===== src/rtl/serial_word_receiver.sv =====
// serial_word_receiver: serial-in / parallel-out far end of the 4-bit shift-register link.
// Assembles WIDTH-bit words MSB-first or LSB-first from a gated bit stream and presents
// them on a registered output with a VALID/RDY handshake and a sticky overrun flag.
// Optional build macro SERIAL_RX_PARITY_EN: appends one even-parity bit per frame and
// reports a mismatch on PERR alongside the word on Q.
module serial_word_receiver #(
    parameter int WIDTH = 4
) (
    input  logic             CP,
    input  logic             CR,
    input  logic             SI,
    input  logic             SEN,
    input  logic             DIR,
    input  logic             RDY,
    input  logic             OVR_CLR,
    output logic [WIDTH-1:0] Q,
    output logic             VALID,
    output logic             BUSY,
    output logic             OVR,
    output logic             PERR
);

`ifdef SERIAL_RX_PARITY_EN
    localparam int FL = WIDTH + 1;
`else
    localparam int FL = WIDTH;
`endif
    localparam int CNT_W = $clog2(FL + 1);

    typedef enum logic {
        IDLE  = 1'b0,
        SHIFT = 1'b1
    } state_t;

    state_t           state;
    state_t           state_next;
    logic [CNT_W-1:0] cnt;
    logic [CNT_W-1:0] cnt_next;
    logic [CNT_W-1:0] cnt_inc;
    logic [WIDTH-1:0] sr;
    logic [WIDTH-1:0] sr_next;
    logic [WIDTH-1:0] shifted;
    logic [WIDTH-1:0] word;
    logic             dir_l;
    logic             dir_next;
    logic             sample_dir;
    logic             done;
    logic             accept;
    logic             overrun;

    // State register: FSM state, bit counter, shift register and latched direction
    always_ff @(posedge CP or negedge CR) begin
        if (!CR) begin
            state <= IDLE;
            cnt   <= '0;
            sr    <= '0;
            dir_l <= 1'b0;
        end else begin
            state <= state_next;
            cnt   <= cnt_next;
            sr    <= sr_next;
            dir_l <= dir_next;
        end
    end

    // Next-state logic: sample a bit on each strobe, finish the frame on bit FL
    always_comb begin
        state_next = state;
        cnt_next   = cnt;
        sr_next    = sr;
        dir_next   = dir_l;
        done       = 1'b0;
        // The first bit of a frame uses the live DIR; later bits use the latched copy
        sample_dir = (state == IDLE) ? DIR : dir_l;
        shifted    = sample_dir ? {sr[WIDTH-2:0], SI} : {SI, sr[WIDTH-1:1]};
        cnt_inc    = cnt + CNT_W'(1);
`ifdef SERIAL_RX_PARITY_EN
        // The completing bit is the parity bit, so the data word is already in SR
        word       = sr;
`else
        word       = shifted;
`endif
        if (SEN) begin
            if (state == IDLE) begin
                dir_next = DIR;
            end
`ifdef SERIAL_RX_PARITY_EN
            if (cnt != CNT_W'(WIDTH)) begin
                sr_next = shifted;
            end
`else
            sr_next = shifted;
`endif
            if (cnt_inc == CNT_W'(FL)) begin
                done       = 1'b1;
                state_next = IDLE;
                cnt_next   = '0;
            end else begin
                state_next = SHIFT;
                cnt_next   = cnt_inc;
            end
        end
    end

    // Output decode: busy flag and what happens to a completed word
    always_comb begin
        BUSY    = (state == SHIFT);
        accept  = done && (!VALID || RDY);
        overrun = done && VALID && !RDY;
    end

    // Output word register, handshake and sticky overrun (set wins over clear)
    always_ff @(posedge CP or negedge CR) begin
        if (!CR) begin
            Q     <= '0;
            VALID <= 1'b0;
            OVR   <= 1'b0;
        end else begin
            if (accept) begin
                Q     <= word;
                VALID <= 1'b1;
            end else if (VALID && RDY) begin
                VALID <= 1'b0;
            end
            if (overrun) begin
                OVR <= 1'b1;
            end else if (OVR_CLR) begin
                OVR <= 1'b0;
            end
        end
    end

`ifdef SERIAL_RX_PARITY_EN
    logic perr_q;

    // Parity result travels with the accepted word; dropped words leave it alone
    always_ff @(posedge CP or negedge CR) begin
        if (!CR) begin
            perr_q <= 1'b0;
        end else if (accept) begin
            perr_q <= (^sr) ^ SI;
        end
    end

    assign PERR = perr_q;
`else
    assign PERR = 1'b0;
`endif

endmodule


===== config.mk =====
export PLATFORM = asap7
export DESIGN_NAME = serial_word_receiver
export DESIGN_NICKNAME = d
export VERILOG_FILES = /design/src/rtl/serial_word_receiver.sv
export SDC_FILE = /design/constraint.sdc
export NUM_CORES = 1
export LEC_CHECK = 0
export BUFFER_PORTS_ARGS = -buffer_cell BUFx2_ASAP7_75t_R
export CAP_MARGIN = 0
export CELL_PAD_IN_SITES_DETAIL_PLACEMENT = 1
export CELL_PAD_IN_SITES_GLOBAL_PLACEMENT = 1
export CORE_UTILIZATION = 25
export CORNER = WC
export DETAILED_ROUTE_END_ITERATION = 10
export GPL_TIMING_DRIVEN = 0
export HOLD_SLACK_MARGIN = 5.0
export PLACE_DENSITY_LB_ADDON = 0.1
export SLEW_MARGIN = 20
export SYNTH_ARGS = -nofsm -noshare
export SYNTH_HDL_FRONTEND = slang
export SYNTH_SLANG_ARGS = --single-unit

===== constraint.sdc =====
# times in ps, capacitances in fF
create_clock -name CP -period 389 [get_ports CP]
set_clock_uncertainty 15 [all_clocks]
set_input_delay 58.35 -clock CP [delete_from_list [all_inputs] [get_ports CP]]
set_output_delay 58.35 -clock CP [all_outputs]
set_load 2 [all_outputs]

==> out/results.md, run 1 <==
## Pwr
- 0.430 — Seq pwr share
- 117 nW — Leak
- 0.454 — Gate power share
- 11900 nW/µm² — total power density per cell area
- 0.0000609 W — net switching power
- 1350 µV — largest vdd supply drop
- 0.000107 W — Internal
- 0.362 — Sw Ratio
- 0.115 — relative contribution of the clock network to total power

## Placed design
- 12 — number of I/O port buffers
- 51.4 ps — worst-case setup slack after placement
- 13.7 µm² — Post-Place Cell Area
- 139 µm — Detailed Place HPWL
- 0.487 — placer's final routability congestion estimate

## Global route
- 0.0346 — global routing usage summed across all routing layers
- 16 — maximum number of pins on one net before global-route repair
- 677 — number of global-route vias before repair
- 318 µm — global-route wire length before repair
- 0 — global-route congestion overflow total

## Yosys
- 0.162 — area fraction in compound gates after synthesis
- 1.00 — ys async rst share
- 15 — flop and latch count out of synthesis
- 10.8 µm² — cell area after synthesis
- 20 — library cells used by synthesis
- simple AND/OR/NAND/NOR gates — main combinational cell family by area after synthesis
- 0.179 — simple-gate share of the synthesized area
- 1 — yosys synthesis warning count
- 0.0148 — post-synthesis xor/xnor area fraction
- DFFASRHQNx1_ASAP7_75t_R — primary flip-flop cell chosen by synthesis mapping
- 0.526 — Seq/Total Area, Yosys
- 0 — Adder-Cell Fraction of Synth Area
- 0.150 µm² — syn avg cell area
- 72 — Syn Inst Count

## Clock network
- 0 — number of gates resized after CTS
- 41 ps — clock-pin transition on the worst setup and hold timing paths
- 1 — H-tree Lvls
- 2 — Clock Path Buffers
- 3 — CTS Buf Count
- 2 — total of hold buffers inserted after clock tree synthesis
- BUFx2_ASAP7_75t_R — CTS Root Cell
- built — CTS tree
- 0 — number of buffers inserted to repair setup after CTS
- 15 — number of sinks on the clock net
- 63 ps — clock insertion delay at the later pin of the skew report

## Finish
- 112 — layout net count
- 14.1 µm² — final instance area
- 0 — Ant. Diodes
- 30.8% — Synth-to-Final Area Change
- 0.317 — ratio of cells with drive above 1 in the final layout
- 0.334 — Layout Utilization
- 245 — count of fill cells added during filler insertion

## Outcome
- completed — run status

## Setup path
- flop — CP startpoint kind
- Q[0] — end of the worst register-to-register path
- flop — kind of capture point of the worst setup path
- BUSY — FF-to-FF Start
- 4 — cell count of the worst reg-to-reg path
- 362 ps — signal arrival time at the worst endpoint
- 411 ps — Data required, critical path
- 49 ps — register-to-register path setup slack
- 5 — critical-path maximum fanout
- flop to flop — crit path kind

## Worst hold path
- primary input to asynchronous set/reset pin — path type of the worst min-delay path

## Drt
- 2 — number of search-and-repair iterations in the first detailed-routing pass
- 0 — post-detailed-route DRC marker count
- 182 µm — sum of routed wire length over all layers
- 0 — Antenna Violating Nets Remaining
- 16 — drt first-iter violations
- 694 — DR vias
- 4.57 — vias per inst
- 1.20 µm — final routed wire length divided by cell count

## Timing
- false — unrepaired setup endpoints after global routing
- 2940 MHz — Achievable Freq
- 105 ps — slew at the pin with the worst max-slew slack
- 0 — final hold viol count
- 340 ps — minimum period implied by the final worst setup slack
- 0 — Setup violations, final
- 0.874 — final cycle utilization of the critical path
- 48.9 ps — Worst Slack Setup Final
- 0 ps — Sum Neg Setup Slack
- 0.671 — Slew HR
- 0 — count of final max-slew check failures

## Floorplanning
- 73.5 µm² — floorplan die area
- 0.255 — Starting Density
- 15 — top-level I/O count
- 8.57 µm — die width
- 24 — placement row count
- 42.3 µm² — core area
- 8.57 µm — Die H

## Job
- 0 — number of max-capacitance violations reported

==> how the worst max path moves through the flow <==
stage                     startpoint     to  slack [ps]  depth (start not counted)
after floorplan                VALID   Q[0]          65                          5
after detailed placement        BUSY  sr[3]          51                          4
after global routing            BUSY  sr[3]          36                          4
after CTS                       BUSY  sr[3]          45                          4
final                           BUSY   Q[0]          49                          4
after global placement          BUSY   Q[3]          54                          4
==> cell usage after synthesis (2+ instances only) <==
| cell type | instances | share of area |
|---|---|---|
| AOI21x1_ASAP7_75t_R | 2 | 0.022 |
| BUFx2_ASAP7_75t_R | 2 | 0.013 |
| OA21x2_ASAP7_75t_R | 8 | 0.076 |
| AO21x1_ASAP7_75t_R | 5 | 0.040 |
| AND3x1_ASAP7_75t_R | 4 | 0.032 |
| DFFASRHQNx1_ASAP7_75t_R | 15 | 0.53 |
| NAND2x1_ASAP7_75t_R | 9 | 0.073 |
| INVx1_ASAP7_75t_R | 11 | 0.045 |
| NOR2x1_ASAP7_75t_R | 5 | 0.040 |
==> flip-flops by register name, summed over array words and instances, names as in the netlist <==
register and cells:
VALID 1, BUSY 1, sr 4, OVR 1, dir_l 1, cnt 3, Q 4
==> cell usage in the layout (no fill, tap or decap), types with 2 or more instances in the layout <==
master / synthesis / layout
AOI21x1_ASAP7_75t_R: 2 / 2
AO21x1_ASAP7_75t_R: 5 / 5
TIEHIx1_ASAP7_75t_R: 1 / 15
AND3x1_ASAP7_75t_R: 4 / 4
BUFx2_ASAP7_75t_R: 2 / 20
INVx1_ASAP7_75t_R: 11 / 11
OA21x2_ASAP7_75t_R: 8 / 8
NOR2x1_ASAP7_75t_R: 5 / 5
NAND2x1_ASAP7_75t_R: 9 / 9
DFFASRHQNx1_ASAP7_75t_R: 15 / 15
==> power groups by stage <==
stage | combinational, W | sequential [W] | clock [W]
2_1_floorplan | 0.0000629 | 0.0000719 | 0
3_3_place_gp | 0.0000767 | 0.0000735 | 0
3_5_place_dp | 0.0000770 | 0.0000734 | 0
4_1_cts | 0.0000775 | 0.0000726 | 0.0000205
5_1_grt | 0.0000812 | 0.0000737 | 0.0000213
6_report | 0.0000764 | 0.0000724 | 0.0000194
==> cell families (layout without fill, tap and decap cells) <==
family | after synthesis | count (layout)
xor+xnor | 1 | 1
simple gates | 21 | 21
buf+inv | 16 | 34
compound gates | 17 | 17
other cells | 2 | 16
flops | 15 | 15
==> layer usage <==
metal,track usage,routed length [µm],vias to the layer above,share of wire
M7,0,0,-,0
M1,-,-,273,-
M6,0,0,0,0
M4,0.0104,8,11,0.044
M2,0.0749,77,392,0.42
M3,0.0591,83,18,0.46
M5,0.0270,12,0,0.066
==> per-stage QoR <==
stage          total power [W]  cells  hold slack [ps]
2_1_floorplan         0.000135     86             15.1
3_3_place_gp          0.000150    146             64.1
3_5_place_dp          0.000150    146             65.5
4_1_cts               0.000171    152             5.63
5_1_grt               0.000176    152             7.20
6_report              0.000168    152             6.39
==> critical path, stage by stage (launching register included) <==
cell,delay [ps]
DFFASRHQNx1_ASAP7_75t_R,121
OR2x2_ASAP7_75t_R,56
NAND2x1_ASAP7_75t_R,44
AO21x1_ASAP7_75t_R,44
OA21x2_ASAP7_75t_R,33
==> area by class of cell <==
class,instances,area (µm²),area share
Buffer,4,0.554,0.0392
Clock buffer,4,0.292,0.0206
Inverter,12,0.627,0.0444
Multi-Input combinational cell,39,3.85,0.272
Sequential cell,15,5.69,0.402
Tap cell,48,1.40,0.0991
Tie cell,16,0.700,0.0495
Timing Repair Buffer,14,1.02,0.0722
Power figures use the tool's default switching activity.
==> inputs of run 2 (changes only) <==
REMOVE_ABC_BUFFERS = 1   (was default)
==> run 2 against run 1 <==
  * Register-to-register slack worse by 21 ps
  * Sequential share of layout area rose by 1.6 points
  * Via count down 1.7%
  * Combinational power fell by 3.5%
  * Sequential power hardly changed
  * Fmax down 5.9%
  * Core utilization decreased by 1.3 points
  * First-iteration DRC count down 75%
  * Critical path type unchanged
  * Critical endpoint is now Q[1]
  * Largest cell class unchanged
==> out/results.md, run 2 (synthesized netlist as in run 1, its figures left out) <==
## Drt
- 0 — post-detailed-route DRC marker count
- 0 — Antenna Violating Nets Remaining
- 682 — DR vias
- 2 — number of search-and-repair iterations in the first detailed-routing pass
- 1.26 µm — final routed wire length divided by cell count
- 4.61 — vias per inst
- 186 µm — sum of routed wire length over all layers
- 4 — drt first-iter violations

## Pwr
- 12200 nW/µm² — total power density per cell area
- 103 nW — Leak
- 1480 µV — largest vdd supply drop

## Placed design
- 142 µm — Detailed Place HPWL
- 13 — number of I/O port buffers
- 0.478 — placer's final routability congestion estimate
- 143 — total instance count after detailed placement

## Floorplanning
- 24 — placement row count
- 0.255 — Starting Density
- 8.57 µm — Die H
- 8.57 µm — die width
- 42.3 µm² — core area
- 73.5 µm² — floorplan die area
- 15 — top-level I/O count

## Global route
- 658 — number of global-route vias before repair
- 0.0344 — global routing usage summed across all routing layers
- 0 — global-route congestion overflow total
- 16 — maximum number of pins on one net before global-route repair
- 324 µm — global-route wire length before repair

## Setup path
- 383 ps — signal arrival time at the worst endpoint
- flop to flop — crit path kind
- OR5x1_ASAP7_75t_R — CP max-delay cell
- 120 ps — Largest stage delay, worst path
- simple AND/OR/NAND/NOR gates — CP top delay family
- NOR2x1, OR5x1, NAND2x1, OA21x2 — cell breakdown of the critical path
- flop — CP startpoint kind
- flop — kind of capture point of the worst setup path
- 411 ps — Data required, critical path
- 0 — sum of buffers and inverters on the critical path
- 8 — critical-path maximum fanout

## Timing
- 0.929 — final cycle utilization of the critical path
- 0 — Setup violations, final
- 0 — count of final max-slew check failures
- 115 ps — slew at the pin with the worst max-slew slack
- 2770 MHz — Achievable Freq
- 0 — final hold viol count
- 0.640 — Slew HR
- 0 ps — Sum Neg Setup Slack
- 361 ps — minimum period implied by the final worst setup slack
- false — unrepaired setup endpoints after global routing

## Clock network
- 3 — CTS Buf Count
- 0 — number of buffers inserted to repair setup after CTS
- 15 — number of sinks on the clock net
- built — CTS tree
- 1 — H-tree Lvls
- 0 — number of gates resized after CTS
- 2 — Clock Path Buffers
- 63 ps — clock insertion delay at the later pin of the skew report
- BUFx2_ASAP7_75t_R — CTS Root Cell
- 42 ps — clock-pin transition on the worst setup and hold timing paths

## Finish
- BUFx2_ASAP7_75t_R — most frequent standard cell in the layout excluding fill and tap cells
- 25.6% — Synth-to-Final Area Change
- 148 — post-route insts no fill
- 108 — layout net count
- BUFx2_ASAP7_75t_R (18), DFFASRHQNx1_ASAP7_75t_R (15), TIEHIx1_ASAP7_75t_R (15), INVx1_ASAP7_75t_R (11), NAND2x1_ASAP7_75t_R (9) — most frequent cells in the layout
- 0 — Ant. Diodes
- 0.290 — ratio of cells with drive above 1 in the final layout
- Q: 4 flops, sr: 4 flops, cnt: 3 flops — largest registers

## Worst hold path
- primary input to asynchronous set/reset pin — path type of the worst min-delay path

## Job
- 0 — number of max-capacitance violations reported

## Outcome
- completed — run status

run 2: worst paths after layout:
kind | depth (start not counted) | end | from | slack (ps)
max | 4 | Q[1] | VALID | 28
max reg2reg | 4 | Q[1] | VALID | 28
min in group CP | 3 | OVR | OVR_CLR | 7
max in group asynchronous | 2 | OVR | CR | 321
min | 2 | sr[0] | CR | 6
min reg2reg | 1 | BUSY | BUSY | 83
run 2: where the power goes:
| part | leakage [nW] | switching [W] | internal (W) |
|---|---|---|---|
| Sequential | 37.3 | 0.0000140 | 0.0000584 |
| Combinational | 62.1 | 0.0000353 | 0.0000383 |
| Clock | 3.77 | 0.0000112 | 0.00000813 |
run 2: cell type report:
| cell class | count | area (µm²) |
|---|---|---|
| Tap cell | 48 | 1.40 |
| Tie cell | 16 | 0.700 |
| Fill cell | 250 | 28.8 |
| Timing Repair Buffer | 14 | 1.02 |
| Sequential cell | 15 | 5.69 |
| Multi-Input combinational cell | 39 | 3.85 |
| Clock buffer | 4 | 0.292 |
| Inverter | 12 | 0.627 |
run 2: per-layer routing:
layer	vias up	GRT usage	wire [µm]	part of all wire
M5	0	0.0149	6	0.032
M7	-	0	0	0
M2	387	0.0808	85	0.46
M4	9	0.0132	10	0.054
M1	265	-	-	-
M6	0	0	0	0
M3	21	0.0599	84	0.45
run 2: stage by stage:
step	setup WS [ps]	instance area, µm²	power [W]	utilization	hold slack, ps
3_5_place_dp	16.8	13.2	0.000149	0.312	65.1
4_1_cts	23.3	13.6	0.000168	0.321	5.62
2_1_floorplan	54.5	10.9	0.000131	-	15.1
3_3_place_gp	17.3	13.2	0.000148	0.312	64.7
6_report	27.7	13.6	0.000165	0.321	5.87
5_1_grt	11.2	13.6	0.000174	0.321	5.90
run 2: repair_timing:
item,4_1_cts,5_1_grt
endpoints found under the setup margin,0,0
hold buffers,1,0
hold endpoints to repair,15,0
run 2: worst register-to-register path, delay by kind of cell, from the launching register on:
family	cells	stage delay, ps
AOI/OAI and AO/OA	1	36
and+or+nand+nor	3	187
DFF	1	98
==> inputs of run 3 (changes only) <==
CTS_BUF_LIST = BUFx4_ASAP7_75t_R BUFx8_ASAP7_75t_R BUFx16f_ASAP7_75t_R   (was default)
clock period = 440 ps   (was 389 ps; I/O delays follow)
==> run 3 against run 2 <==
  * Fmax increased by 0.80%
  * Core utilization increased by 0.28 points
  * Power decreased by 8.1%
  * First-iteration DRC count unchanged
  * Clock power increased by 17%
  * Register-to-register slack improved by 54 ps
  * Final area increased by 0.86%
  * Hold slack improved by 3.4 ps
  * Flip-flop and latch count unchanged
  * Routed wire length increased by 0.54%
  * Non-clock buffer count unchanged
  * Cell count unchanged
==> out/results.md, run 3 (synthesized netlist as in run 1, its figures left out) <==
## Finish
- DFFASRHQNx1_ASAP7_75t_R (15), TIEHIx1_ASAP7_75t_R (15), BUFx2_ASAP7_75t_R (14), INVx1_ASAP7_75t_R (11), NAND2x1_ASAP7_75t_R (9) — most frequent cells in the layout
- 0.323 — Layout Utilization
- 0 — Ant. Diodes
- 0.290 — ratio of cells with drive above 1 in the final layout
- 108 — layout net count
- 26.7% — Synth-to-Final Area Change
- Q: 4 flops, sr: 4 flops, cnt: 3 flops — largest registers
- 13.7 µm² — final instance area

## Drt
- 82 µm — sum of M3 wire segment lengths after detailed routing
- 684 — DR vias
- 187 µm — sum of routed wire length over all layers
- 10 µm — detailed-routed wire length on M4
- 0 — Antenna Violating Nets Remaining
- 2 — number of search-and-repair iterations in the first detailed-routing pass
- 4 — drt first-iter violations
- 85 µm — M2 wire length
- 1.26 µm — final routed wire length divided by cell count
- 0 — post-detailed-route DRC marker count
- 4.62 — vias per inst

## Setup path
- OR5x1_ASAP7_75t_R — CP max-delay cell
- flop — kind of capture point of the worst setup path
- 469 ps — Data required, critical path
- NOR2x1, OR5x1, NAND2x1, OA21x2 — cell breakdown of the critical path
- flop to flop — crit path kind
- 8 — critical-path maximum fanout
- 387 ps — signal arrival time at the worst endpoint
- 120 ps — Largest stage delay, worst path
- flop — CP startpoint kind
- 82 ps — register-to-register path setup slack

## Clock network
- 1 — H-tree Lvls
- 71 ps — clock insertion delay at the later pin of the skew report
- built — CTS tree
- 0 — number of buffers inserted to repair setup after CTS
- 15 — number of sinks on the clock net
- 0 — number of gates resized after CTS
- 2 — Clock Path Buffers
- BUFx4_ASAP7_75t_R — CTS Root Cell
- 28 ps — clock-pin transition on the worst setup and hold timing paths
- 3 — CTS Buf Count

## Timing
- 0 — final hold viol count
- 0.815 — final cycle utilization of the critical path
- false — unrepaired setup endpoints after global routing
- 0 ps — Sum Neg Setup Slack
- 358 ps — minimum period implied by the final worst setup slack
- 0 — Setup violations, final
- 0.640 — Slew HR
- 2790 MHz — Achievable Freq
- 0 — count of final max-slew check failures
- 115 ps — slew at the pin with the worst max-slew slack

## Outcome
- completed — run status

## Global route
- 0.0348 — global routing usage summed across all routing layers
- 657 — number of global-route vias before repair
- 0 — global-route congestion overflow total
- 16 — maximum number of pins on one net before global-route repair
- 326 µm — global-route wire length before repair

## Pwr
- 11100 nW/µm² — total power density per cell area
- 1400 µV — largest vdd supply drop
- 106 nW — Leak
- 0.000152 W — total chip power

## Placed design
- 13.2 µm² — Post-Place Cell Area
- 0.478 — placer's final routability congestion estimate
- 13 — number of I/O port buffers
- 142 µm — Detailed Place HPWL

## Floorplanning
- 8.57 µm — Die H
- 73.5 µm² — floorplan die area
- 15 — top-level I/O count
- 8.57 µm — die width
- 24 — placement row count
- 0.255 — Starting Density
- 42.3 µm² — core area

## Worst hold path
- primary input to asynchronous set/reset pin — path type of the worst min-delay path

## Job
- 0 — number of max-capacitance violations reported

[run 3: cell types whose count changed in the layout (fill, tap and decap cells not counted)]
cell	change
BUFx4_ASAP7_75t_R	+4
BUFx2_ASAP7_75t_R	-4
[run 3: area by class of cell]
class	instances	area, µm²
well taps	48	1.40
clock buffers	4	0.408
tie cells	16	0.700
fillers	250	28.6
inverters	12	0.627
flip-flops and latches	15	5.69
multi-input cells	39	3.85
repair buffers	14	1.02
[run 3: what timing repair did]
item,in CTS,in global routing
hold endpoints to repair,15,0
hold buffers,1,0
setup endpoints to repair,0,0
[run 3: metal layers]
layer  share of wire  up-vias  global-route usage
M7                 0        -                   0
M6                 0        0                   0
M5             0.043        0              0.0167
M4             0.053       11              0.0132
M3              0.44       23              0.0595
M2              0.45      385              0.0818
M1                 -      265                   -
[run 3: final timing paths]
path	depth (start not counted)	to	startpoint
max reg2reg	4	Q[1]	VALID
min reg2reg	1	BUSY	BUSY
max in group asynchronous	2	cnt[2]	CR
min in group CP	3	OVR	OVR_CLR
min	2	sr[0]	CR
max	4	Q[1]	VALID
[run 3: where the power goes]
part	internal, W	switching (W)	total (W)
logic	0.0000339	0.0000312	0.0000652
clock network	0.0000127	0.00000989	0.0000226
registers	0.0000518	0.0000124	0.0000642
[run 3: through the flow]
step | setup WS (ps) | hold slack, ps | cells
2_1_floorplan | 105 | 22.8 | 82
3_3_place_gp | 60.7 | 72.3 | 143
3_5_place_dp | 60.1 | 72.7 | 143
4_1_cts | 77.4 | 9.49 | 148
5_1_grt | 65.8 | 11.2 | 148
6_report | 81.6 | 9.31 | 148
[run 3: critical path: cells and delay by family, from the launching register on]
| kind | cells | cell delay [ps] |
|---|---|---|
| simple gates | 3 | 186 |
| flops | 1 | 93 |
| compound gates | 1 | 36 |
